### src/rtl/tt_bin_clock_buttons.sv
// ---------------------------------------------------------------------------
// tt_bin_clock_buttons
// Input conditioner for the binary clock's time-setting controls. Five raw
// switch/button inputs are synchronised and debounced. The two switches come
// out as clean levels. The three buttons come out as single-cycle step
// pulses, which are only produced while the debounced time_set level is high.
//
// Optional feature: define TT_BIN_CLOCK_AUTO_REPEAT_EN to build hold-to-
// auto-repeat (DELAY/REPEAT states plus repeat counter). Without it every
// press yields exactly one pulse (HOLD state).
//
// Ports:
//   clk_i            system clock (100 Hz)
//   reset_i          asynchronous, active-high reset
//   time_set_raw     raw set-mode switch
//   id_switch_raw    raw increment(1)/decrement(0) switch
//   hour_btn_raw     raw hour button, 1 = pressed
//   minute_btn_raw   raw minute button, 1 = pressed
//   seconds_btn_raw  raw seconds button, 1 = pressed
//   time_set         debounced set-mode level
//   id_switch        debounced inc/dec level
//   hour_id          one-cycle hour step pulse
//   minute_id        one-cycle minute step pulse
//   seconds_id       one-cycle seconds step pulse
// ---------------------------------------------------------------------------
module tt_bin_clock_buttons #(
    parameter int unsigned DEBOUNCE_CYCLES = 3,
    parameter int unsigned REPEAT_DELAY    = 50,
    parameter int unsigned REPEAT_PERIOD   = 20
) (
    input  logic clk_i,
    input  logic reset_i,
    input  logic time_set_raw,
    input  logic id_switch_raw,
    input  logic hour_btn_raw,
    input  logic minute_btn_raw,
    input  logic seconds_btn_raw,
    output logic time_set,
    output logic id_switch,
    output logic hour_id,
    output logic minute_id,
    output logic seconds_id
);

    localparam int unsigned N_IN   = 5;
    localparam int unsigned N_BTN  = 3;
    localparam int unsigned CNT_W  = 8;
    localparam int unsigned IDX_TS = 0;
    localparam int unsigned IDX_ID = 1;

    localparam logic [CNT_W-1:0] DB_LAST = CNT_W'(DEBOUNCE_CYCLES - 1);

    localparam logic [1:0] LOCK_HOUR    = 2'd0;
    localparam logic [1:0] LOCK_MINUTE  = 2'd1;
    localparam logic [1:0] LOCK_SECONDS = 2'd2;

    // Reject out-of-range parameter values at elaboration
    if (DEBOUNCE_CYCLES < 1 || DEBOUNCE_CYCLES > 255 ||
        REPEAT_DELAY < 2    || REPEAT_DELAY > 255    ||
        REPEAT_PERIOD < 2   || REPEAT_PERIOD > 255) begin : g_param_check
        $error("tt_bin_clock_buttons: parameter out of range");
    end

    typedef enum logic [1:0] {
        IDLE   = 2'd0,
        DELAY  = 2'd1,
        REPEAT = 2'd2,
        HOLD   = 2'd3
    } state_t;

    // Bit order: {seconds, minute, hour, id_switch, time_set}
    logic [N_IN-1:0]  raw_c;
    logic [N_IN-1:0]  sync_q1;
    logic [N_IN-1:0]  sync_q2;
    logic [N_IN-1:0]  db_lvl;
    logic [CNT_W-1:0] db_cnt [N_IN];

    logic [N_BTN-1:0] btn_lvl_c;
    logic [N_BTN-1:0] btn_sync_c;
    logic [N_BTN-1:0] btn_prev;
    logic [N_BTN-1:0] armed;
    logic [N_BTN-1:0] rise_c;
    logic [1:0]       warm;
    logic             warm_done_c;
    logic             held_c;

    state_t           state;
    logic [1:0]       lock;
`ifdef TT_BIN_CLOCK_AUTO_REPEAT_EN
    localparam logic [CNT_W-1:0] RD_LAST = CNT_W'(REPEAT_DELAY - 1);
    localparam logic [CNT_W-1:0] RP_LAST = CNT_W'(REPEAT_PERIOD - 1);
    logic [CNT_W-1:0] rep_cnt;
`endif

    assign raw_c = {seconds_btn_raw, minute_btn_raw, hour_btn_raw,
                    id_switch_raw, time_set_raw};

    // Two-flop synchronisers and per-input debounce counters
    always_ff @(posedge clk_i or posedge reset_i) begin
        if (reset_i) begin
            sync_q1 <= '0;
            sync_q2 <= '0;
            db_lvl  <= '0;
            for (int i = 0; i < N_IN; i++) begin
                db_cnt[i] <= '0;
            end
        end else begin
            sync_q1 <= raw_c;
            sync_q2 <= sync_q1;
            for (int i = 0; i < N_IN; i++) begin
                if (sync_q2[i] == db_lvl[i]) begin
                    db_cnt[i] <= '0;
                end else if (db_cnt[i] == DB_LAST) begin
                    db_lvl[i] <= ~db_lvl[i];
                    db_cnt[i] <= '0;
                end else begin
                    db_cnt[i] <= db_cnt[i] + CNT_W'(1);
                end
            end
        end
    end

    assign time_set  = db_lvl[IDX_TS];
    assign id_switch = db_lvl[IDX_ID];

    assign btn_lvl_c   = db_lvl[N_IN-1:N_IN-N_BTN];
    assign btn_sync_c  = sync_q2[N_IN-1:N_IN-N_BTN];
    assign warm_done_c = (warm == 2'd2);

    // A button only arms once it has been seen released after reset, so a
    // button held through reset release cannot produce a rising edge.
    // The synchronisers need two edges after reset before they are valid.
    always_ff @(posedge clk_i or posedge reset_i) begin
        if (reset_i) begin
            warm     <= '0;
            armed    <= '0;
            btn_prev <= '0;
        end else begin
            if (!warm_done_c) begin
                warm <= warm + 2'd1;
            end
            if (warm_done_c) begin
                armed <= armed | ~btn_sync_c;
            end
            btn_prev <= btn_lvl_c;
        end
    end

    assign rise_c = btn_lvl_c & ~btn_prev & armed;

    // Debounced level of the locked button
    always_comb begin
        held_c = 1'b0;
        case (lock)
            LOCK_HOUR:    held_c = btn_lvl_c[0];
            LOCK_MINUTE:  held_c = btn_lvl_c[1];
            LOCK_SECONDS: held_c = btn_lvl_c[2];
            default:      held_c = 1'b0;
        endcase
    end

    // Step FSM; pulses default low every cycle so none is wider than one clock
    always_ff @(posedge clk_i or posedge reset_i) begin
        if (reset_i) begin
            state      <= IDLE;
            lock       <= LOCK_HOUR;
            hour_id    <= 1'b0;
            minute_id  <= 1'b0;
            seconds_id <= 1'b0;
`ifdef TT_BIN_CLOCK_AUTO_REPEAT_EN
            rep_cnt    <= '0;
`endif
        end else begin
            hour_id    <= 1'b0;
            minute_id  <= 1'b0;
            seconds_id <= 1'b0;
            if (!db_lvl[IDX_TS]) begin
                state <= IDLE;
`ifdef TT_BIN_CLOCK_AUTO_REPEAT_EN
                rep_cnt <= '0;
`endif
            end else begin
                case (state)
                    IDLE: begin
                        if (rise_c != '0) begin
                            // Priority seconds > minute > hour
                            if (rise_c[2]) begin
                                lock       <= LOCK_SECONDS;
                                seconds_id <= 1'b1;
                            end else if (rise_c[1]) begin
                                lock      <= LOCK_MINUTE;
                                minute_id <= 1'b1;
                            end else begin
                                lock    <= LOCK_HOUR;
                                hour_id <= 1'b1;
                            end
`ifdef TT_BIN_CLOCK_AUTO_REPEAT_EN
                            rep_cnt <= '0;
                            state   <= DELAY;
`else
                            state   <= HOLD;
`endif
                        end
                    end
`ifdef TT_BIN_CLOCK_AUTO_REPEAT_EN
                    DELAY, REPEAT: begin
                        if (!held_c) begin
                            state   <= IDLE;
                            rep_cnt <= '0;
                        end else if (rep_cnt == ((state == DELAY) ? RD_LAST : RP_LAST)) begin
                            hour_id    <= (lock == LOCK_HOUR);
                            minute_id  <= (lock == LOCK_MINUTE);
                            seconds_id <= (lock == LOCK_SECONDS);
                            rep_cnt    <= '0;
                            state      <= REPEAT;
                        end else begin
                            rep_cnt <= rep_cnt + CNT_W'(1);
                        end
                    end
`endif
                    HOLD: begin
                        if (!held_c) begin
                            state <= IDLE;
                        end
                    end
                    default: state <= IDLE;
                endcase
            end
        end
    end

endmodule

### config.mk
export PLATFORM = asap7
export DESIGN_NAME = tt_bin_clock_buttons
export DESIGN_NICKNAME = d
export VERILOG_FILES = /design/src/rtl/tt_bin_clock_buttons.sv
export SDC_FILE = /design/constraint.sdc
export NUM_CORES = 1
export LEC_CHECK = 0
export BUFFER_PORTS_ARGS = -buffer_cell BUFx4_ASAP7_75t_R
export CAP_MARGIN = 20
export CORE_MARGIN = 1
export CORE_UTILIZATION = 25
export CORNER = WC
export CTS_CLUSTER_DIAMETER = 10
export DETAILED_ROUTE_END_ITERATION = 8
export GPL_TIMING_DRIVEN = 0
export SLEW_MARGIN = 10
export SYNTH_ARGS = -nofsm -noshare
export SYNTH_HDL_FRONTEND = slang
export SYNTH_SLANG_ARGS = --single-unit
### constraint.sdc
# times in ps, capacitances in fF
create_clock -name clk_i -period 1120 [get_ports clk_i]
set_input_delay 112 -clock clk_i [delete_from_list [all_inputs] [get_ports clk_i]]
set_output_delay 112 -clock clk_i [all_outputs]
set_load 1 [all_outputs]
==> results.ini, run 1 <==
[logic_synthesis]
synth_top_area_share_pct=60.0
synth-async-reset-ratio_pct=100
synth_top_area_cell=DFFASRHQNx1
yosys.cell_count.top_type=DFFASRHQNx1
ys_ff_latch=69
netlist_top_cells_count=DFFASRHQNx1, INVx1, AND3x1, NAND2x1, XOR2x2
synthFlopType=DFFASRHQNx1
synthTopCellsByArea=DFFASRHQNx1, XOR2x2, AND3x1, NAND2x1, INVx1
syn_avg_cell_area_sq_um=0.168
netlist_instances=259
ys_warn_count=1
ys_types=21
synth_area_sq_um=43.6
synth-seq-area-share_pct=60.0

[clock_tree]
cts_hold_buf=0
tritoncts=built
clock_latency_ps=90
cts_setup_buffers=0
cts_max_level=3
cts_buffers=9
clk_pin_slew_ps=31
clk_path_buf_depth=2
postCtsResizedCells=0
cts.sinks=69
cts-root-buf=BUFx4

[sta]
fin_hold_ws_ps=30.7
finalCritPeriodShare_pct=36.7
skew_ps=5.44
tightest_slew_ps=87.8
setup_viol=0
fin_setup_tns_ps=0
max_freq_ghz=2.44
period_minus_slack_ps=411
drv_slew=0
hold_violations=0
grt_setup_unrepaired=false
slew_headroom_pct=72.6

[floorplan]
io_pins=12
die_area_sq_um=231
fp.coreArea_sq_um=171
fp.dieW_microns=15.2
die_y_microns=15.2
rows=48
initial_utilization_pct=25.5

[power]
power.leakage_uw=0.487
irDropWorstVdd_uv=741
p_per_area_nw_per_um2=2990
finalPower_uw=159

[route]
routedWlPerCell_microns=1.36
vias_per_cell=5.52
drcViolationCount=0
vias=2489
routed_wl_microns=613
wl_m2_microns=251
drtIter0Drc=63
dr.pass1.iters=3
dr_wl_m4_microns=39
wl_m3_microns=307
ant_nets=0

[final_layout]
area_delta_synth_final_pct=21.5
nNetsFinal=358
diodes=0
drive_above_1_share_pct=23.7

[global_route]
grt_max_degree=31
grt_usage_pct=3.56
grt_pass1_wl_mm=1.06
grt_overflow=0
first_global_vias=2421

[worst_setup_path]
critPathLaunchType=flop
path_class=flop to output pin
critPathTopFamily=flip-flops
regToRegSetupSlack_ps=732
cp_max_fo=5
cp_cell_sequence=INVx1, BUFx4
critPathMaxStageDelay_ps=111
crit_buf_inv=2
worst_ep_required_time_ps=1008
endpoint_kind=output pin
arrival_ps=299
slowest_stage=DFFASRHQNx1
reg2reg_from=db_cnt[24]
r2r_end=db_cnt[31]
r2r_cells=4

[min_path]
hold_path.startpoint=time_set_raw
hp-class=input pin to flop
min_delay_worst_endpoint=sync_q1[0]
hold_depth=1

[flow_run]
maxCapViolCount=0

[placement]
dp_hpwl_microns=428
portBuffers=11
place.gp.congestion=0.511

[status]
status=finished clean

[power breakdown]
| part | switching, uW | total [uW] | internal [uW] |
|---|---|---|---|
| clock network | 18.2 | 40.8 | 22.5 |
| registers | 10.9 | 68.1 | 57.1 |
| logic | 22.8 | 49.7 | 26.6 |
[per-stage QoR]
step,std cells,cell area (sq um),worst slack [ps],utilization [%]
after floorplan,327,46.6,693,-
after global placement,434,50.5,561,29.6
after detailed placement,436,51.2,738,30.0
after CTS,451,53.0,703,31.0
after global routing,451,53.0,693,31.0
final,451,53.0,709,31.0
[worst max-delay path by stage]
stage / depth (start not counted) / to / from
floorplan: 1 / armed[0] / reset_i
global placement: 2 / db_cnt[3] / reset_i
detailed placement: 4 / db_cnt[31] / db_cnt[25]
CTS: 2 / time_set / db_lvl[0]
global route: 2 / time_set / db_lvl[0]
finish: 2 / time_set / db_lvl[0]
[cell usage in the layout (no fill, tap or decap), types with 9 or more instances in the layout]
| master | count |
|---|---|
| DFFASRHQNx1 | 69 |
| TIEHIx1 | 69 |
| INVx1 | 34 |
| NAND2x1 | 26 |
| AND3x1 | 26 |
| BUFx4 | 20 |
| XOR2x2 | 16 |
| OR3x1 | 13 |
| AND2x2 | 13 |
| AO21x1 | 9 |
[state kept, by name, summed over array words and instances, names as in the netlist, 2 cells and up]
name	cells
warm	2
armed	3
sync_q2	5
btn_prev	3
db_lvl	5
lock	2
db_cnt	40
sync_q1	5
[final cells by class]
type | count | area, sq um
Timing Repair Buffer | 13 | 1.76
Tap cell | 96 | 2.80
Sequential cell | 69 | 26.2
Tie cell | 69 | 3.02
Multi-Input combinational cell | 154 | 15.9
Inverter | 35 | 1.57
Clock buffer | 15 | 1.79
Fill cell | 769 | 118
[per-layer routing]
metal | global-route usage (%) | vias to the layer above | share of wire (%)
M4 | 1.68 | 15 | 6.4
M5 | 1.32 | 0 | 2.4
M1 | - | 966 | -
M2 | 7.52 | 1443 | 41
M6 | 0 | 0 | 0
M7 | 0 | - | 0
M3 | 6.97 | 65 | 50
[kinds of logic (layout without fill, tap and decap cells)]
group	after synthesis	in the layout	share of synthesized area [%]
and+or+nand+nor	117	117	25.6
DFF	69	69	60.0
buffers and inverters	35	63	3.51
AOI/OAI and AO/OA	21	21	4.95
xor gates and xnor gates	16	16	5.89
other	1	69	0.100
No activity file was read; power rests on OpenSTA's default activity.
==> inputs of run 2 (changes only) <==
==> constraint.sdc (replaced) <==
# times in ps, capacitances in fF
create_clock -name clk_i -period 360 [get_ports clk_i]
set_input_delay 36 -clock clk_i [delete_from_list [all_inputs] [get_ports clk_i]]
set_output_delay 36 -clock clk_i [all_outputs]
set_load 1 [all_outputs]
==> results.ini, run 2 (synthesized netlist as in run 1, its figures left out) <==
[status]
status=finished clean

[final_layout]
area_delta_synth_final_pct=29.5
largest_register=db_cnt
fin_area_sq_um=56.5  ; +6.6%
nNetsFinal=407  ; +14%
largest_register_ffs=40  ; unchanged
fillers=788  ; +2.5%
final_cell_mix=DFFASRHQNx1, TIEHIx1, BUFx2
multiInputGateArea_sq_um=15.9  ; unchanged
register_area_sq_um=26.2  ; unchanged
diodes=0  ; unchanged
drive_above_1_share_pct=33.1  ; +9.4 points

[sta]
fin_setup_tns_ps=0  ; unchanged
max_freq_ghz=2.78
slew_headroom_pct=70.2  ; -2.3 points
grt_setup_unrepaired=true
fin_hold_ws_ps=7.56  ; -23.1 ps
setup_viol=0  ; unchanged
period_minus_slack_ps=360
skew_ps=6.15  ; +0.712 ps
finalCritPeriodShare_pct=99.9
drv_slew=0  ; unchanged
hold_violations=0  ; unchanged
tightest_slew_ps=95.2  ; +7.45 ps

[floorplan]
initial_utilization_pct=25.5  ; unchanged
die_area_sq_um=231  ; unchanged
fp.dieW_microns=15.2  ; unchanged
fp.coreArea_sq_um=171  ; unchanged
rows=48  ; unchanged
io_pins=12  ; unchanged
die_y_microns=15.2  ; unchanged

[worst_setup_path]
slowest_stage=DFFASRHQNx1
cp-endpoint=db_cnt[23]
critPathTopFamily=simple AND/OR/NAND/NOR gates
cp.depth=4  ; +2
cp_max_fo=4  ; -1
endpoint_kind=flop
cp_cell_sequence=OR5x2, OR3x1, XOR2x2, AND2x4
setup.worst_path.start=db_cnt[19]
critPathLaunchType=flop
path_class=flop to flop
reg2reg_from=db_cnt[19]
r2r_end=db_cnt[23]
worst_ep_required_time_ps=419  ; -589 ps
arrival_ps=419  ; +120 ps
crit_buf_inv=0  ; -2
r2r_cells=4  ; unchanged
regToRegSetupSlack_ps=0.3  ; -732 ps
critPathMaxStageDelay_ps=99  ; -13 ps

[power]
power.leakage_uw=0.546  ; +12%
p_per_area_nw_per_um2=8960  ; +200%
irDropWorstVdd_uv=2050  ; +180%

[global_route]
grt_max_degree=27  ; -13%
grt_usage_pct=3.85  ; +0.30 points
first_global_vias=2708  ; +12%
grt_pass1_wl_mm=1.17  ; +10%
grt_overflow=0  ; unchanged

[clock_tree]
clk_path_buf_depth=2  ; unchanged
cts-root-buf=BUFx4
clock_latency_ps=90  ; about the same
cts_max_level=3  ; unchanged
clk_pin_slew_ps=32  ; about the same
cts.sinks=69  ; unchanged
tritoncts=built
cts_buffers=9  ; unchanged

[route]
wl_m3_microns=328  ; +6.8%
vias_per_cell=5.39  ; -2.3%
drtIter0Drc=44  ; -30%
drcViolationCount=0  ; unchanged
wl_m2_microns=270  ; +7.6%
vias=2700  ; +8.5%
dr_wl_m4_microns=32  ; -18%
ant_nets=0  ; unchanged
dr.pass1.iters=3  ; unchanged
routedWlPerCell_microns=1.30  ; -4.4%
routed_wl_microns=651  ; +6.2%

[placement]
portBuffers=11  ; unchanged
place.gp.congestion=0.518  ; +1.4%
dp_hpwl_microns=427  ; -0.33%
dpl-instance-area_sq_um=51.1  ; -0.11%

[min_path]
hp-class=input pin to flop

[flow_run]
maxCapViolCount=0  ; unchanged

run 2: changes by cell type in the layout (fill, tap and decap cells not counted):
cell	before	now
BUFx12f	0	1
BUFx8	3	2
BUFx2	2	53
BUFx16f	2	1
run 2: how the worst min path moves through the flow:
stage	start	endpoint	slack [ps]	cells after the start
floorplan	time_set_raw	sync_q1[0]	17	0
global placement	seconds_btn_raw	sync_q1[4]	55	1
detailed placement	seconds_btn_raw	sync_q1[4]	55	1
CTS	seconds_btn_raw	sync_q1[4]	4	3
global route	time_set_raw	sync_q1[0]	0.3	3
finish	time_set_raw	sync_q1[0]	8	3
run 2: worst min-delay path, cell delays in order:
cell and delay, ps:
BUFx2 23, BUFx4 37, BUFx2 28
run 2: power breakdown:
group          switching [uW]  internal, uW
clock                    56.8          67.0
sequential               20.2           178
combinational            89.0          94.5
total                     166           339
run 2: stage by stage:
step                      utilization (%)  instances  total power, uW  setup WS (ps)
final                                33.1        501              506          0.325
after CTS                            32.7        493              509          -3.04
after global routing                 33.1        501              530          -3.32
after floorplan                         -        327              341          -8.95
after global placement               29.6        434              365           -120
after detailed placement             29.9        436              369          -23.7
run 2: layout make-up:
cell class / count / share of cell area [%]
multi-input combinational: 154 / 28.1
timing repair buffer: 62 / 9.35
inverter: 35 / 2.79
tie: 69 / 5.35
clock buffer: 16 / 3.12
sequential: 69 / 46.3
tap: 96 / 4.96
run 2: per-layer routing:
metal,vias up,share of wire (%),GRT usage [%]
M7,-,0,0
M6,0,0,0
M5,0,2.9,1.79
M4,18,4.9,1.34
M3,77,50,7.67
M2,1540,41,8.13
M1,1065,-,-
run 2: what timing repair did:
item                                   4_1_cts  5_1_grt
setup buffers                               29        6
setup endpoints to repair                    6        4
hold buffers                                12        2
pin swaps                                    6       10
endpoints found under the hold margin       29        2
gates resized for setup                      0        0
==> inputs of run 3 (changes only) <==
--- a/config.mk
+++ b/config.mk
@@ -6,13 +6,13 @@
 export NUM_CORES = 1
 export LEC_CHECK = 0
 export BUFFER_PORTS_ARGS = -buffer_cell BUFx4_ASAP7_75t_R
-export CAP_MARGIN = 20
 export CORE_MARGIN = 1
-export CORE_UTILIZATION = 25
+export CORE_UTILIZATION = 45
 export CORNER = WC
 export CTS_CLUSTER_DIAMETER = 10
 export DETAILED_ROUTE_END_ITERATION = 8
 export GPL_TIMING_DRIVEN = 0
+export PLACE_DENSITY = 0.66
 export SLEW_MARGIN = 10
 export SYNTH_ARGS = -nofsm -noshare
 export SYNTH_HDL_FRONTEND = slang
==> results.ini, run 3 (synthesized netlist as in run 1, its figures left out) <==
[floorplan]
rows=36  ; -25%
io_pins=12  ; unchanged
fp.coreArea_sq_um=95.0  ; -44%
initial_utilization_pct=45.9  ; +20 points
fp.dieW_microns=11.8  ; -22%
die_area_sq_um=140  ; -39%
die_y_microns=11.8  ; -22%

[final_layout]
drive_above_1_share_pct=33.3  ; +0.16 points
largest_register=db_cnt
postLayoutCoreUtil_pct=58.4  ; +25 points
nNetsFinal=408  ; +0.25%
register_area_sq_um=26.2  ; unchanged
area_delta_synth_final_pct=27.3
final_cell_mix=DFFASRHQNx1, TIEHIx1, BUFx2
fillers=534  ; -32%
fin_area_sq_um=55.5  ; -1.7%
multiInputGateArea_sq_um=15.9  ; unchanged
largest_register_ffs=40  ; unchanged
diodes=0  ; unchanged

[min_path]
hp-class=input pin to async pin

[flow_run]
maxCapViolCount=0  ; unchanged

[clock_tree]
cts.sinks=69  ; unchanged
cts_max_level=3  ; unchanged
clk_path_buf_depth=2  ; unchanged
tritoncts=built
clock_latency_ps=98  ; +7 ps
cts_buffers=9  ; unchanged
cts-root-buf=BUFx2
clk_pin_slew_ps=61  ; +30 ps

[worst_setup_path]
endpoint_kind=flop
path_class=flop to flop
critPathLaunchType=flop
arrival_ps=433  ; +14 ps
cp_max_fo=3  ; -1
worst_ep_required_time_ps=426  ; +7 ps

[route]
vias=2692  ; -0.30%
routedWlPerCell_microns=1.30  ; +0.30%
dr.pass1.iters=3  ; unchanged
ant_nets=0  ; unchanged
drcViolationCount=0  ; unchanged
drtIter0Drc=53  ; +20%
vias_per_cell=5.63  ; +4.5%
routed_wl_microns=623  ; -4.3%

[status]
status=complete, but fails checks
violations=negative setup slack

[sta]
setup_viol=1  ; +1
drv_slew=0  ; unchanged
fin_setup_tns_ps=-6.43  ; -6.43 ps
hold_violations=0  ; unchanged
finalCritPeriodShare_pct=102  ; +1.9 points
period_minus_slack_ps=366  ; +6.75 ps
skew_ps=10.2  ; +4.00 ps
max_freq_ghz=2.73  ; -1.8%
slew_headroom_pct=68.6  ; -1.6 points
fin_ws_ps=-6.43  ; -6.75 ps
grt_setup_unrepaired=true
tightest_slew_ps=100  ; +5.23 ps

[global_route]
grt_max_degree=27  ; unchanged
grt_pass1_wl_mm=1.09  ; -6.5%
grt_overflow=0  ; unchanged
grt_usage_pct=5.93  ; +2.1 points
first_global_vias=2623  ; -3.1%

[placement]
place.gp.congestion=0.536  ; +3.5%
dpl-instance-area_sq_um=50.4  ; -1.4%
dp_hpwl_microns=417  ; -2.2%
portBuffers=11  ; unchanged

[power]
irDropWorstVdd_uv=3620  ; +76%
p_per_area_nw_per_um2=8750  ; -2.3%
power.leakage_uw=0.539  ; -1.2%

[run 3: power breakdown]
| group | internal, uW | switching (uW) | total [uW] |
|---|---|---|---|
| clock network | 36.6 | 67.0 | 104 |
| logic | 96.5 | 88.5 | 185 |
| registers | 177 | 20.1 | 197 |
[run 3: final timing paths]
kind	from	end	slack (ps)	depth (start not counted)
min reg2reg	sync_q1[4]	sync_q2[4]	66	1
max	db_cnt[20]	db_cnt[23]	-6	4
max reg2reg	db_cnt[20]	db_cnt[23]	-6	4
min	reset_i	db_cnt[35]	13	4
min in group clk_i	time_set_raw	sync_q1[0]	18	4
max in group asynchronous	reset_i	sync_q1[2]	192	6
[run 3: per-stage QoR]
stage	worst slack, ps	hold slack [ps]	power (uW)	cells
after CTS	-5.95	11.4	487	474
after floorplan	-8.95	17.1	341	327
after global placement	-118	54.5	365	410
final	-6.43	12.9	486	478
after detailed placement	-24.0	54.6	368	412
after global routing	-11.2	7.62	507	478
[run 3: final cells by class]
class | instances | area share (%)
well taps | 72 | 3.78
multi-input cells | 154 | 28.6
flip-flops and latches | 69 | 47.1
clock buffers | 10 | 1.55
repair buffers | 63 | 9.72
clock inverters | 6 | 0.998
inverters | 35 | 2.81
tie cells | 69 | 5.44
[run 3: routing by layer]
layer / GRT usage, % / vias up / routed length, microns
M7: 0 / - / 0
M6: 0 / 0 / 0
M5: 2.32 / 0 / 14
M4: 1.63 / 16 / 31
M3: 12.3 / 73 / 327
M2: 12.9 / 1536 / 250
M1: - / 1067 / -
[run 3: timing repair]
| action | CTS | global route |
|---|---|---|
| pin swaps | 9 | 10 |
| gates resized for setup | 0 | 1 |
| setup buffers | 29 | 4 |
| endpoints found under the hold margin | 25 | 0 |
| setup endpoints to repair | 9 | 9 |
| hold buffers | 17 | 0 |
[run 3: critical path, stage by stage, from the launching register on]
cell	delay, ps
DFFASRHQNx1	107
OR5x2	96
OR3x1	53
XOR2x2	53
AND2x4	27
